$ cat src/rtl/mem_pkg.sv
// Shared memory-request types used by the request queue and the
// memory_controller command decode.
package mem_pkg;

    localparam int MEM_ADDR_W = 25;
    localparam int MEM_DATA_W = 16;

    typedef enum logic [1:0] {
        CMD_NONE  = 2'b00,
        CMD_READ  = 2'b01,
        CMD_WRITE = 2'b10
    } mem_cmd_t;

    typedef struct packed {
        logic                  write;
        logic [MEM_ADDR_W-1:0] addr;
        logic [MEM_DATA_W-1:0] wdata;
    } mem_req_t;

    function automatic mem_cmd_t cmd_of(input logic write);
        return write ? CMD_WRITE : CMD_READ;
    endfunction

endpackage

$ cat src/rtl/mem_req_fifo.sv
// Synchronous request FIFO with a head-of-queue view; the head stays
// visible until popped.
import mem_pkg::*;

module mem_req_fifo #(
    parameter int DEPTH = 4,
    localparam int PTR_W = $clog2(DEPTH),
    localparam int LVL_W = PTR_W + 1
) (
    input  logic             clk,
    input  logic             rst_n,
    input  logic             push,
    input  mem_req_t         push_data,
    input  logic             pop,
    output mem_req_t         head,
    output logic             full,
    output logic             empty,
    output logic [LVL_W-1:0] level
);

    logic [PTR_W-1:0] wr_ptr_q, wr_ptr_d;
    logic [PTR_W-1:0] rd_ptr_q, rd_ptr_d;
    logic [LVL_W-1:0] cnt_q, cnt_d;
    mem_req_t         mem_q [DEPTH];
    logic             do_push;
    logic             do_pop;

    assign full    = (cnt_q == LVL_W'(DEPTH));
    assign empty   = (cnt_q == '0);
    assign level   = cnt_q;
    assign head    = mem_q[rd_ptr_q];
    assign do_push = push && !full;
    assign do_pop  = pop && !empty;

    // Pointers wrap naturally because DEPTH is a power of two.
    always_comb begin
        wr_ptr_d = wr_ptr_q;
        rd_ptr_d = rd_ptr_q;
        cnt_d    = cnt_q;
        if (do_push) wr_ptr_d = wr_ptr_q + PTR_W'(1);
        if (do_pop)  rd_ptr_d = rd_ptr_q + PTR_W'(1);
        if (do_push && !do_pop) cnt_d = cnt_q + LVL_W'(1);
        if (do_pop && !do_push) cnt_d = cnt_q - LVL_W'(1);
    end

    always_ff @(posedge clk) begin
        if (!rst_n) begin
            wr_ptr_q <= '0;
            rd_ptr_q <= '0;
            cnt_q    <= '0;
        end else begin
            wr_ptr_q <= wr_ptr_d;
            rd_ptr_q <= rd_ptr_d;
            cnt_q    <= cnt_d;
        end
    end

    always_ff @(posedge clk) begin
        if (do_push) mem_q[wr_ptr_q] <= push_data;
    end

endmodule

$ cat src/rtl/mem_request_queue.sv
// Request queue in front of memory_controller: one command in flight.
// Optional WAIT timeout enabled by defining MEM_REQ_TIMEOUT_EN.
import mem_pkg::*;

module mem_request_queue #(
    parameter int DEPTH   = 4,
    parameter int ADDR_W  = 25,
    parameter int DATA_W  = 16,
    parameter int TIMEOUT = 255
) (
    input  logic                   clk,
    input  logic                   rst_n,
    input  logic                   req_valid,
    output logic                   req_ready,
    input  logic                   req_write,
    input  logic [ADDR_W-1:0]      req_addr,
    input  logic [DATA_W-1:0]      req_wdata,
    output logic                   rsp_valid,
    output logic                   rsp_write,
    output logic [DATA_W-1:0]      rsp_rdata,
    output logic                   rsp_err,
    output logic [$clog2(DEPTH):0] level,
    output logic [1:0]             mc_cmd,
    output logic [ADDR_W-1:0]      mc_addr,
    output logic                   mc_ready,
    output logic [DATA_W-1:0]      mc_dq_out,
    output logic                   mc_dq_oe,
    input  logic [DATA_W-1:0]      mc_dq_in,
    input  logic                   mc_valid
);

    if ((DEPTH < 2) || ((DEPTH & (DEPTH - 1)) != 0) || (TIMEOUT < 1)
        || (ADDR_W != MEM_ADDR_W) || (DATA_W != MEM_DATA_W)) begin : g_bad_param
        $error("mem_request_queue: unsupported parameters");
    end

    typedef enum logic [1:0] {
        S_IDLE,
        S_ISSUE,
        S_WAIT,
        S_RESP
    } state_t;

    state_t            state_q, state_d;
    mem_cmd_t          mc_cmd_q, mc_cmd_d;
    logic [ADDR_W-1:0] mc_addr_q, mc_addr_d;
    logic [DATA_W-1:0] mc_dq_out_q, mc_dq_out_d;
    logic              mc_ready_q, mc_ready_d;
    logic              mc_dq_oe_q, mc_dq_oe_d;
    logic              rsp_valid_q, rsp_valid_d;
    logic              rsp_write_q, rsp_write_d;
    logic [DATA_W-1:0] rsp_rdata_q, rsp_rdata_d;
    logic              rsp_err_q, rsp_err_d;

    mem_req_t          push_data;
    mem_req_t          head;
    logic              fifo_full;
    logic              fifo_empty;
    logic              fifo_pop;
    logic              to_hit;
    logic              in_write;

    assign push_data = '{write: req_write, addr: req_addr, wdata: req_wdata};
    assign req_ready = !fifo_full;

    mem_req_fifo #(.DEPTH(DEPTH)) u_fifo (
        .clk       (clk),
        .rst_n     (rst_n),
        .push      (req_valid && req_ready),
        .push_data (push_data),
        .pop       (fifo_pop),
        .head      (head),
        .full      (fifo_full),
        .empty     (fifo_empty),
        .level     (level)
    );

`ifdef MEM_REQ_TIMEOUT_EN
    localparam int CNT_W = $clog2(TIMEOUT + 1);

    logic [CNT_W-1:0] to_cnt_q, to_cnt_d;

    assign to_hit = (state_q == S_WAIT) && (to_cnt_q == CNT_W'(TIMEOUT));

    always_comb begin
        to_cnt_d = to_cnt_q;
        if (state_q == S_ISSUE) begin
            to_cnt_d = '0;
        end else if (state_q == S_WAIT && !to_hit) begin
            to_cnt_d = to_cnt_q + CNT_W'(1);
        end
    end

    always_ff @(posedge clk) begin
        if (!rst_n) to_cnt_q <= '0;
        else        to_cnt_q <= to_cnt_d;
    end
`else
    assign to_hit = 1'b0;
`endif

    assign in_write = (mc_cmd_q == CMD_WRITE);

    always_comb begin
        state_d     = state_q;
        mc_cmd_d    = mc_cmd_q;
        mc_addr_d   = mc_addr_q;
        mc_dq_out_d = mc_dq_out_q;
        mc_ready_d  = 1'b0;
        mc_dq_oe_d  = mc_dq_oe_q;
        rsp_valid_d = 1'b0;
        rsp_write_d = rsp_write_q;
        rsp_rdata_d = rsp_rdata_q;
        rsp_err_d   = rsp_err_q;
        fifo_pop    = 1'b0;
        unique case (state_q)
            S_IDLE: begin
                if (!fifo_empty) state_d = S_ISSUE;
            end
            S_ISSUE: begin
                mc_ready_d  = 1'b1;
                mc_cmd_d    = cmd_of(head.write);
                mc_addr_d   = head.addr;
                mc_dq_out_d = head.wdata;
                mc_dq_oe_d  = head.write;
                state_d     = S_WAIT;
            end
            S_WAIT: begin
                // Completion wins over a timeout landing on the same edge.
                if (mc_valid || to_hit) begin
                    fifo_pop    = 1'b1;
                    rsp_valid_d = 1'b1;
                    rsp_write_d = in_write;
                    rsp_err_d   = !mc_valid;
                    rsp_rdata_d = (in_write || !mc_valid) ? '0 : mc_dq_in;
                    mc_cmd_d    = CMD_NONE;
                    mc_dq_oe_d  = 1'b0;
                    state_d     = S_RESP;
                end
            end
            S_RESP: begin
                state_d = S_IDLE;
            end
        endcase
    end

    always_ff @(posedge clk) begin
        if (!rst_n) begin
            state_q     <= S_IDLE;
            mc_cmd_q    <= CMD_NONE;
            mc_addr_q   <= '0;
            mc_dq_out_q <= '0;
            mc_ready_q  <= 1'b0;
            mc_dq_oe_q  <= 1'b0;
            rsp_valid_q <= 1'b0;
            rsp_write_q <= 1'b0;
            rsp_rdata_q <= '0;
            rsp_err_q   <= 1'b0;
        end else begin
            state_q     <= state_d;
            mc_cmd_q    <= mc_cmd_d;
            mc_addr_q   <= mc_addr_d;
            mc_dq_out_q <= mc_dq_out_d;
            mc_ready_q  <= mc_ready_d;
            mc_dq_oe_q  <= mc_dq_oe_d;
            rsp_valid_q <= rsp_valid_d;
            rsp_write_q <= rsp_write_d;
            rsp_rdata_q <= rsp_rdata_d;
            rsp_err_q   <= rsp_err_d;
        end
    end

    assign mc_cmd    = mc_cmd_q;
    assign mc_addr   = mc_addr_q;
    assign mc_dq_out = mc_dq_out_q;
    assign mc_ready  = mc_ready_q;
    assign mc_dq_oe  = mc_dq_oe_q;
    assign rsp_valid = rsp_valid_q;
    assign rsp_write = rsp_write_q;
    assign rsp_rdata = rsp_rdata_q;
    assign rsp_err   = rsp_err_q;

endmodule

$ cat config.mk
export PLATFORM = ihp-sg13g2
export DESIGN_NAME = mem_request_queue
export DESIGN_NICKNAME = d
export VERILOG_FILES = /design/src/rtl/mem_pkg.sv /design/src/rtl/mem_req_fifo.sv /design/src/rtl/mem_request_queue.sv
export SDC_FILE = /design/constraint.sdc
export NUM_CORES = 1
export LEC_CHECK = 0
export ABC_AREA = 1
export BUFFER_PORTS_ARGS = -buffer_cell sg13g2_buf_2
export CAP_MARGIN = 20
export CORE_ASPECT_RATIO = 2
export CORE_MARGIN = 24
export CORE_UTILIZATION = 45
export DETAILED_ROUTE_END_ITERATION = 7
export GPL_ROUTABILITY_DRIVEN = 0
export MAX_ROUTING_LAYER = Metal4
export PLACE_DENSITY = 0.68
export SYNTH_ARGS = -nofsm -noshare
export SYNTH_HDL_FRONTEND = slang
export SYNTH_SLANG_ARGS = --single-unit
$ cat constraint.sdc
create_clock -name clk -period 0.9 [get_ports clk]
set_input_delay 0.09 -clock clk [delete_from_list [all_inputs] [get_ports clk]]
set_output_delay 0.09 -clock clk [all_outputs]
set_load 0.005 [all_outputs]
Word-level counts from Yosys, hierarchy flattened
Memory sizes are Yosys's and may differ from the RTL's. A register that Yosys moved wholly into a read port is not among the register bits. Cells that the tools add are included.

Register bits: 73. RAM bits: 168. Input port bits: 62. Output and inout bits: 68. Logic and storage cells: 61. Memories kept: 1.

Memory list: u_fifo.mem_q (depth 4, width 42, rd ports 1, clocked after memory_dff 1, write ports 1, RTL line mem_req_fifo.sv:24) `mem_req_t mem_q [DEPTH];`.

Add/sub/neg operators: 4. Equality and inequality tests: 7. Mux-type cells: 18. Reduce and logical (&&, ||, !) cells: 18.

Operator list (count): two-way mux 16 bit (1); two-way mux 2 bit (6); case mux 2 bit (4 select lines) (1); == test 2 bit (second input constant) (3); two-way mux 1 bit (6); two-way mux 3 bit (2); AND reduction 2 bit (3); logical AND 1 bit (5); logical NOT 1 bit (5); adder 2 x 1 -> 2 bit (second input constant) (2); != test 2 bit (second input constant) (2); case mux 2 bit (2 select lines) (1); nonzero test 2 bit (2); adder 3 x 1 -> 3 bit (second input constant) (1); == test 3 bit (second input constant) (1); logical NOT 3 bit (1); subtractor 3 x 1 -> 3 bit (second input constant) (1); == test 2 x 1 -> 1 bit (second input constant) (1); logical NOT 2 bit (1); case mux 1 bit (2 select lines) (1); logical OR 1 bit (1).

Depth between registers and ports, before layout
Gate-level depths: netlist of run 1.

Depth in word-level cells: 7. Gate-level depth with buffers: 11. Gate-level depth less buffers: 9.

Hierarchy
Synthesis of run 1 repeated with hierarchy kept, for this count alone.

Cells, all modules: 1205. Area, all modules: 20555.6 um2.

Modules (own cells, without submodules): mem_req_fifo (instances 1, cells each 887, area each 15101.5 um2, seq. area each 8671.0 um2); mem_request_queue (instances 1, cells each 318, area each 5454.1 um2, seq. area each 3184.3 um2).

Least setup slack after synthesis of run 1
Ideal clock, no wire load.

Path type: reg-to-reg. Start: register u_fifo.cnt_q[0], in the netlist u_fifo.level[0]. End: memory u_fifo.mem_q[1][10] (netlist bit). Library setup time: 126 ps. Data arrival time: 892 ps. Required time: 774 ps. Slack: -118 ps. Cell stages (with the launch flop): 11. Path buffers: 4. Period minus slack after synthesis: 1018 ps. Cell sequence: dfrbpq_1 buf_8 nor2_2 nand2_2 nand2_2 nor2_2 nand2b_2 buf_8 buf_16 buf_16 o21ai_1.

Longest elaborated chain between the ends: 6.

Ends and longest elaborated chain: from (decl) (RTL line mem_req_fifo.sv:23) `logic [LVL_W-1:0] cnt_q, cnt_d;`; from (signal assigned) (RTL line mem_req_fifo.sv:54) `cnt_q <= cnt_d;`; == test 3 bit * (RTL line mem_req_fifo.sv:28) `assign full = (cnt_q == LVL_W'(DEPTH));`; logical NOT 1 bit * (RTL line mem_request_queue.sv:64) `assign req_ready = !fifo_full;`; net req_ready (RTL line mem_request_queue.sv:14) `output logic req_ready,`; logical AND 1 bit (RTL line mem_request_queue.sv:69) `.push (req_valid && req_ready),`; logical AND 1 bit * (RTL line mem_req_fifo.sv:32) `assign do_push = push && !full;`; two-way mux 1 bit * (RTL line mem_req_fifo.sv:59) `if (do_push) mem_q[wr_ptr_q] <= push_data;`; two-way mux 1 bit (implied by the code) * (RTL line mem_req_fifo.sv:59); to (decl) (RTL line mem_req_fifo.sv:24).

The timed path passes the listed nets; every way through them passes the cells marked *.

Worst setup path after layout of run 1
Start: register u_fifo.cnt_q[1], in the netlist u_fifo.level[1]. End: memory u_fifo.mem_q[3][39] (netlist bit).

Longest elaborated chain between the ends: 6.

Ends and longest elaborated chain (RTL line): == test 3 bit * (mem_req_fifo.sv:28); logical NOT 1 bit * (mem_req_fifo.sv:32, mem_request_queue.sv:64); logical AND 1 bit (mem_request_queue.sv:69); logical AND 1 bit * (mem_req_fifo.sv:32); two-way mux 1 bit * (mem_req_fifo.sv:59); two-way mux 1 bit (implied by the code) * (mem_req_fifo.sv:59).

Every way passes the cells marked *; elsewhere a longest branch is shown, timed or not.

==> reports/metrics.cfg, run 1 <==
[critical_path]
crit_path_start_kind = flop
crit_fanout = 6
max_stage_delay_ns = 0.19
worstPathRequired_ns = 1.01
cp_top_family = simple AND/OR/NAND/NOR gates
path_common_cell = nand2_2
slowest_stage = dfrbpq_2
crit_type = reg -> reg
worstPathCellList = nor2_2 > nand2_2 > nand2_2 > nor2_2 > nand2_2 > buf_8 > buf_16 > buf_16 > o21ai_1
arrival_ns = 1.22
end_kind = flop
crit_buf_inv = 3

[final_layout]
nNetsFinal = 1736
antennaDiodeCount = 0
mostFrequentLayoutCells = 242 x tiehi, 237 x dfrbpq_1, 212 x o21ai_1, 159 x buf_2, 104 x buf_16
regArea_mm2 = 0.0119
layout_commonest_cell = tiehi
area_delta_synth_final_pct = 44.8
fillers = 1966
multi_input_comb_area_mm2 = 0.00673
drive_above_1_share_pct = 27.4

[global_route]
grt_max_degree = 9
grt_pass1_wl_um = 62700
grt_pass1_vias = 9353
antenna_found_initial = 0
grt_overflow = 0
grt_usage_pct = 10.7

[routing]
drc_errors = 0
vias_per_cell = 5.42
dr.pass1.iters = 4
routed_wl_um = 41500
wl_per_cell_um = 24.8
routed-wl-metal4_um = 1130
wirelength_metal2_um = 24100
ant_nets = 0
routed-via-count = 9065
drt_iter0_drc = 438
wl_metal3_um = 16200

[sta]
drv_fanout = 0
finalCritPeriodShare_pct = 123
worst_pin_slew_ns = 0.170
fmax_mhz = 902
clock_skew_ns = 0.00304
drv_slew = 0
hold_viol_final = 0
rsz0062_at_grt = true
fin_ws_ns = -0.208
fin_crit_ns = 1.11
setup_violations = 227
whs_ns = 0.0319
slew-limit-headroom_pct = 93.2

[logic_synthesis]
ys_seq_elements = 242
synth_compound_area_share_pct = 16.7
yosys.cell_types.count = 28
synth_xor_area_share_pct = 0.0717
ys_seq_area_share_pct = 58.6
syn_area_mm2 = 0.0202
synthSimpleGateAreaFrac_pct = 11.2
synth_cells = 1107
postSynthAreaPerCell_um2 = 18.3
synth_comb_area_leader = compound AO/OA/AOI/OAI gates
synthMuxAreaShare_pct = 3.68
yosys_warnings = 1

[floorplan]
dieArea_mm2 = 0.0689
taps = 0
initial_core_util_pct = 45.8
core_area_mm2 = 0.0442
die_h_um = 348
num_rows = 78
ios = 130
fp.dieW_um = 198

[cts]
cts_tree = built
clkTransAtPathRegs_ns = 0.02
clock_latency_ns = 0.26
cts.sinks = 242
cts_buffer_depth = 3
numCtsBuffers = 40
htreeDepth = 3
cts-root-buf = buf_16

[min_path]
hp-class = in -> reg

[flow_run]
maxCapViolCount = 0

[outcome]
outcome = finished, violations left
violations = negative setup slack

[power_and_ir_drop]
fin_total_pwr_w = 0.0332
leakage_nw = 1230
power_density_mw_per_mm2 = 1130
max-vdd-ir-drop_mv = 19.3

[placed_design]
dp_hpwl_um = 30100
portBuffers = 129

==> layout make-up <==
class | instances | share of cell area [%]
Timing Repair Buffer | 369 | 22.2
Multi-Input combinational cell | 682 | 23.0
Sequential cell | 242 | 40.5
Tie cell | 242 | 5.99
Clock buffer | 42 | 6.50
Inverter | 97 | 1.94
==> power by group <==
part	switching, W	internal, W	total [W]
clock	0.00329	0.00679	0.0101
combinational	0.00202	0.00257	0.00459
sequential	0.000873	0.0177	0.0186
total	0.00619	0.0270	0.0332
==> through the flow <==
| step | util (%) | instances | setup TNS [ns] | area, um2 | setup WS [ns] |
|---|---|---|---|---|---|
| after floorplan | - | 1348 | -12.16 | 22500 | -0.109 |
| after global placement | 55.6 | 1583 | -14.51 | 24500 | -0.141 |
| after detailed placement | 55.6 | 1584 | -18.65 | 24500 | -0.148 |
| after CTS | 64.9 | 1673 | -18.42 | 28600 | -0.138 |
| after global routing | 66.4 | 1674 | -37.72 | 29300 | -0.288 |
| final | 66.4 | 1674 | -21.46 | 29300 | -0.208 |
==> flip-flops by register name, indices dropped and copies added, names as in the netlist, 3 cells and up, named ones only <==
register and flops:
u_fifo.level 3, mc_addr 25, rsp_rdata 16, u_fifo.mem_q 168
mc_dq_out 16
==> layer usage <==
metal	share of wire, %	up-vias	GRT usage (%)
Metal3	39	159	11.1
Metal4	2.7	0	0.0571
Metal2	58	4094	20.9
Metal1	-	4812	-
Metal5	0	-	-
==> path summary, 6_finish.rpt <==
check	from	endpoint	slack [ns]	cells past startpoint
worst min register to register	rsp_err$_SDFFE_PN0P_	rsp_err$_SDFFE_PN0P_	0.27	1
worst min-delay path	mc_dq_in[2]	rsp_rdata[2]$_SDFFE_PN0P_	0.03	3
worst max register to register	u_fifo.level[1]$_SDFFE_PN0P_	u_fifo.mem_q[3][39]$_DFFE_PP_	-0.21	9
worst max-delay path	u_fifo.level[1]$_SDFFE_PN0P_	u_fifo.mem_q[3][39]$_DFFE_PP_	-0.21	9
==> worst reg2reg max path: stages (launching register included) <==
cell and delay, ns:
dfrbpq_2 0.19, nor2_2 0.05, nand2_2 0.05, nand2_2 0.06, nor2_2 0.11, nand2_2 0.14, buf_8 0.12, buf_16 0.08
buf_16 0.07, o21ai_1 0.11
==> repair_timing <==
item	4_1_cts	5_1_grt
pin swaps	40	45
gates resized for setup	153	80
setup endpoints to repair	234	239
setup buffers	36	11
hold buffers	11	0
hold endpoints to repair	11	0
==> Yosys cell counts <==
cell type / number / area, um2
a21oi_1: 87 / 789
xnor2_1: 1 / 14.5
nor2b_1: 3 / 27.2
nor3_1: 7 / 63.5
nor2_1: 31 / 225
buf_1: 33 / 240
and2_1: 1 / 9.07
dfrbpq_1: 242 / 11900
o21ai_1: 212 / 1920
nand3_1: 6 / 54.4
tiehi: 1 / 7.26
a21oi_2: 2 / 29.0
inv_2: 2 / 14.5
buf_4: 5 / 72.6
buf_16: 13 / 590
nand2_2: 23 / 250
nand2_1: 162 / 1180
nor2_2: 2 / 21.8
a22oi_1: 58 / 629
buf_8: 17 / 401
nor2b_2: 1 / 12.7
mux2_1: 41 / 744
nand2b_1: 42 / 381
nand3b_1: 1 / 12.7
buf_2: 17 / 154
nor4_1: 1 / 10.9
nand2b_2: 1 / 14.5
inv_1: 95 / 517
==> kinds of logic after synthesis <==
family | after synthesis
other cells | 1
simple gates | 281
flops | 242
mux | 41
xor+xnor | 1
compound gates | 359
buf+inv | 182
No activity file was read; power rests on OpenSTA's default activity.
==> run 2: changes to the inputs <==
--- a/config.mk
+++ b/config.mk
@@ -8,13 +8,16 @@
 export ABC_AREA = 1
 export BUFFER_PORTS_ARGS = -buffer_cell sg13g2_buf_2
 export CAP_MARGIN = 20
+export CELL_PAD_IN_SITES_DETAIL_PLACEMENT = 0
+export CELL_PAD_IN_SITES_GLOBAL_PLACEMENT = 1
 export CORE_ASPECT_RATIO = 2
 export CORE_MARGIN = 24
-export CORE_UTILIZATION = 45
+export CORE_UTILIZATION = 43
 export DETAILED_ROUTE_END_ITERATION = 7
 export GPL_ROUTABILITY_DRIVEN = 0
 export MAX_ROUTING_LAYER = Metal4
-export PLACE_DENSITY = 0.68
+export PLACE_DENSITY_LB_ADDON = 0.1
+export SETUP_SLACK_MARGIN = 0.3
 export SYNTH_ARGS = -nofsm -noshare
 export SYNTH_HDL_FRONTEND = slang
 export SYNTH_SLANG_ARGS = --single-unit
==> run 2 against run 1 <==
Effect of this change: the run still ends with negative setup slack unresolved; largest cell class unchanged; worst setup slack improved by 0.089 ns; total power grew 1.0%; critical path type unchanged; largest power group unchanged; combinational power up 6.8%; routed wire length up 1.1%; sequential power about the same.
==> reports/metrics.cfg, run 2 (synthesized netlist as in run 1, its figures left out) <==
[routing]
wl_per_cell_um = 23.9  ; -3.7%
dr.pass1.iters = 4  ; unchanged
routed-via-count = 8937  ; -1.4%
vias_per_cell = 5.08  ; -6.1%
routed_wl_um = 41900  ; +1.1%
ant_nets = 0  ; unchanged
drc_errors = 0  ; unchanged
drt_iter0_drc = 373  ; -15%

[power_and_ir_drop]
max-vdd-ir-drop_mv = 31.0  ; +61%
power_density_mw_per_mm2 = 1100  ; -3.2%
leakage_nw = 1260  ; +2.8%

[final_layout]
nNetsFinal = 1820  ; +4.8%
final_util_pct = 66.1  ; -0.33 points
stdcell_area_mm2 = 0.0306  ; +4.3%
fillers = 2238  ; +14%
drive_above_1_share_pct = 29.5  ; +2.0 points
antennaDiodeCount = 0  ; unchanged
mostFrequentLayoutCells = 242 x tiehi, 217 x dfrbpq_1, 212 x o21ai_1, 149 x buf_2, 140 x buf_1
largest_register_ff_count = 168  ; unchanged
top_register = u_fifo.mem_q
layout_commonest_cell = tiehi
area_delta_synth_final_pct = 51.1

[floorplan]
ios = 130  ; unchanged
die_h_um = 355  ; +2.0%
num_rows = 80  ; +2.6%
fp.dieW_um = 201  ; +1.7%
initial_core_util_pct = 43.7  ; -2.1 points
dieArea_mm2 = 0.0715  ; +3.8%
taps = 0  ; unchanged
core_area_mm2 = 0.0463  ; +4.9%

[cts]
clock_latency_ns = 0.26  ; about the same
cts-root-buf = buf_16
cts_buffer_depth = 3  ; unchanged
cts_tree = built
numCtsBuffers = 40  ; unchanged
htreeDepth = 3  ; unchanged
cts.sinks = 242  ; unchanged
clkTransAtPathRegs_ns = 0.02  ; about the same

[placed_design]
place_area_mm2 = 0.0245  ; -0.23%
dp_hpwl_um = 30300  ; +0.64%
portBuffers = 129  ; unchanged

[critical_path]
path_common_cell = buf_8
end_kind = flop
cp_top_family = buffers and inverters
crit_fanout = 6  ; unchanged
crit_type = reg -> reg
crit_buf_inv = 3  ; unchanged
reg2reg_slack_ns = -0.12  ; +0.09 ns
r2r_end = u_fifo.mem_q[0][32]$_DFFE_PP_
arrival_ns = 1.14  ; -0.08 ns
slowest_stage = dfrbpq_2
worstReg2RegStart = u_fifo.level[0]$_SDFFE_PN0P_
worstPathCellList = nor2_2 > a21oi_2 > nand3b_1 > buf_8 > buf_1 > buf_8 > o21ai_1
crit_path_start_kind = flop
worst-path-stages = 7  ; -2
r2r_cells = 7  ; -2
worstPathRequired_ns = 1.02  ; about the same
max_stage_delay_ns = 0.18  ; about the same

[sta]
fin_ws_ns = -0.119  ; +0.0894 ns
rsz0062_at_grt = true
fin_crit_ns = 1.02  ; -0.0894 ns
finalCritPeriodShare_pct = 113  ; -9.9 points
tns_ns = -15.74  ; +5.73 ns
hold_viol_final = 0  ; unchanged
setup_violations = 234  ; +3.1%
worst_pin_slew_ns = 0.162  ; -0.00769 ns
slew-limit-headroom_pct = 93.5  ; +0.31 points
drv_fanout = 0  ; unchanged
drv_slew = 0  ; unchanged
clock_skew_ns = 0.00581  ; +0.00277 ns
fmax_mhz = 981  ; +8.8%

[global_route]
grt_overflow = 0  ; unchanged
antenna_found_initial = 0  ; unchanged
grt_usage_pct = 10.4  ; -0.29 points
grt_pass1_wl_um = 62900  ; +0.27%
grt_max_degree = 9  ; unchanged
grt_pass1_vias = 9423  ; +0.75%

[min_path]
hold_depth = 3  ; unchanged
hp-class = in -> reg
hold_start = mc_dq_in[5]
min_to = rsp_rdata[5]$_SDFFE_PN0P_

[outcome]
outcome = finished, violations left
violations = negative setup slack

[flow_run]
maxCapViolCount = 0  ; unchanged

run 2: metal layers:
layer	wire, um	vias to the layer above	GRT usage (%)	share of wire [%]
Metal1	-	4975	-	-
Metal5	0	-	-	0
Metal4	561	0	0.103	1.3
Metal2	24200	3875	19.7	58
Metal3	17200	87	11.2	41
run 2: power breakdown:
| part | internal (W) | switching (W) |
|---|---|---|
| clock | 0.00679 | 0.00330 |
| combinational | 0.00282 | 0.00208 |
| sequential | 0.0177 | 0.000864 |
run 2: layout make-up:
type	instances	area, um2	share of cell area, %
clock buffer	42	1910	6.23
inverter	97	566	1.85
multi-input combinational	682	6880	22.5
sequential	242	11900	38.9
tie	242	1760	5.74
timing repair buffer	453	7580	24.8
run 2: how the worst max path moves through the flow:
stage                                       from                             to
floorplan           u_fifo.level[0]$_SDFFE_PN0P_  u_fifo.mem_q[1][10]$_DFFE_PP_
global placement    u_fifo.level[2]$_SDFFE_PN0P_   u_fifo.level[1]$_SDFFE_PN0P_
detailed placement  u_fifo.level[1]$_SDFFE_PN0P_  u_fifo.mem_q[1][12]$_DFFE_PP_
CTS                 u_fifo.level[1]$_SDFFE_PN0P_  u_fifo.mem_q[0][21]$_DFFE_PP_
global route        u_fifo.level[0]$_SDFFE_PN0P_  u_fifo.mem_q[1][12]$_DFFE_PP_
finish              u_fifo.level[0]$_SDFFE_PN0P_  u_fifo.mem_q[0][32]$_DFFE_PP_
run 2: repair_timing:
item,4_1_cts,5_1_grt
hold endpoints to repair,13,0
pin swaps,52,57
gates resized for setup,205,96
hold buffers,13,0
setup endpoints to repair,310,310
setup buffers,86,42
run 2: stage by stage:
step / worst slack (ns) / hold WS, ns / cells / power (W)
after floorplan: -0.109 / 0.213 / 1348 / 0.0210
after global placement: -0.158 / 0.269 / 1575 / 0.0223
after detailed placement: -0.155 / 0.278 / 1575 / 0.0224
after CTS: -0.123 / 0.000350 / 1716 / 0.0333
after global routing: -0.185 / 0.00159 / 1758 / 0.0347
final: -0.119 / 0.0308 / 1758 / 0.0336
run 2: tightest hold or removal path, cell delays in order:
cell and delay, ns:
buf_2 0.06, a22oi_1 0.07, nor2_1 0.04
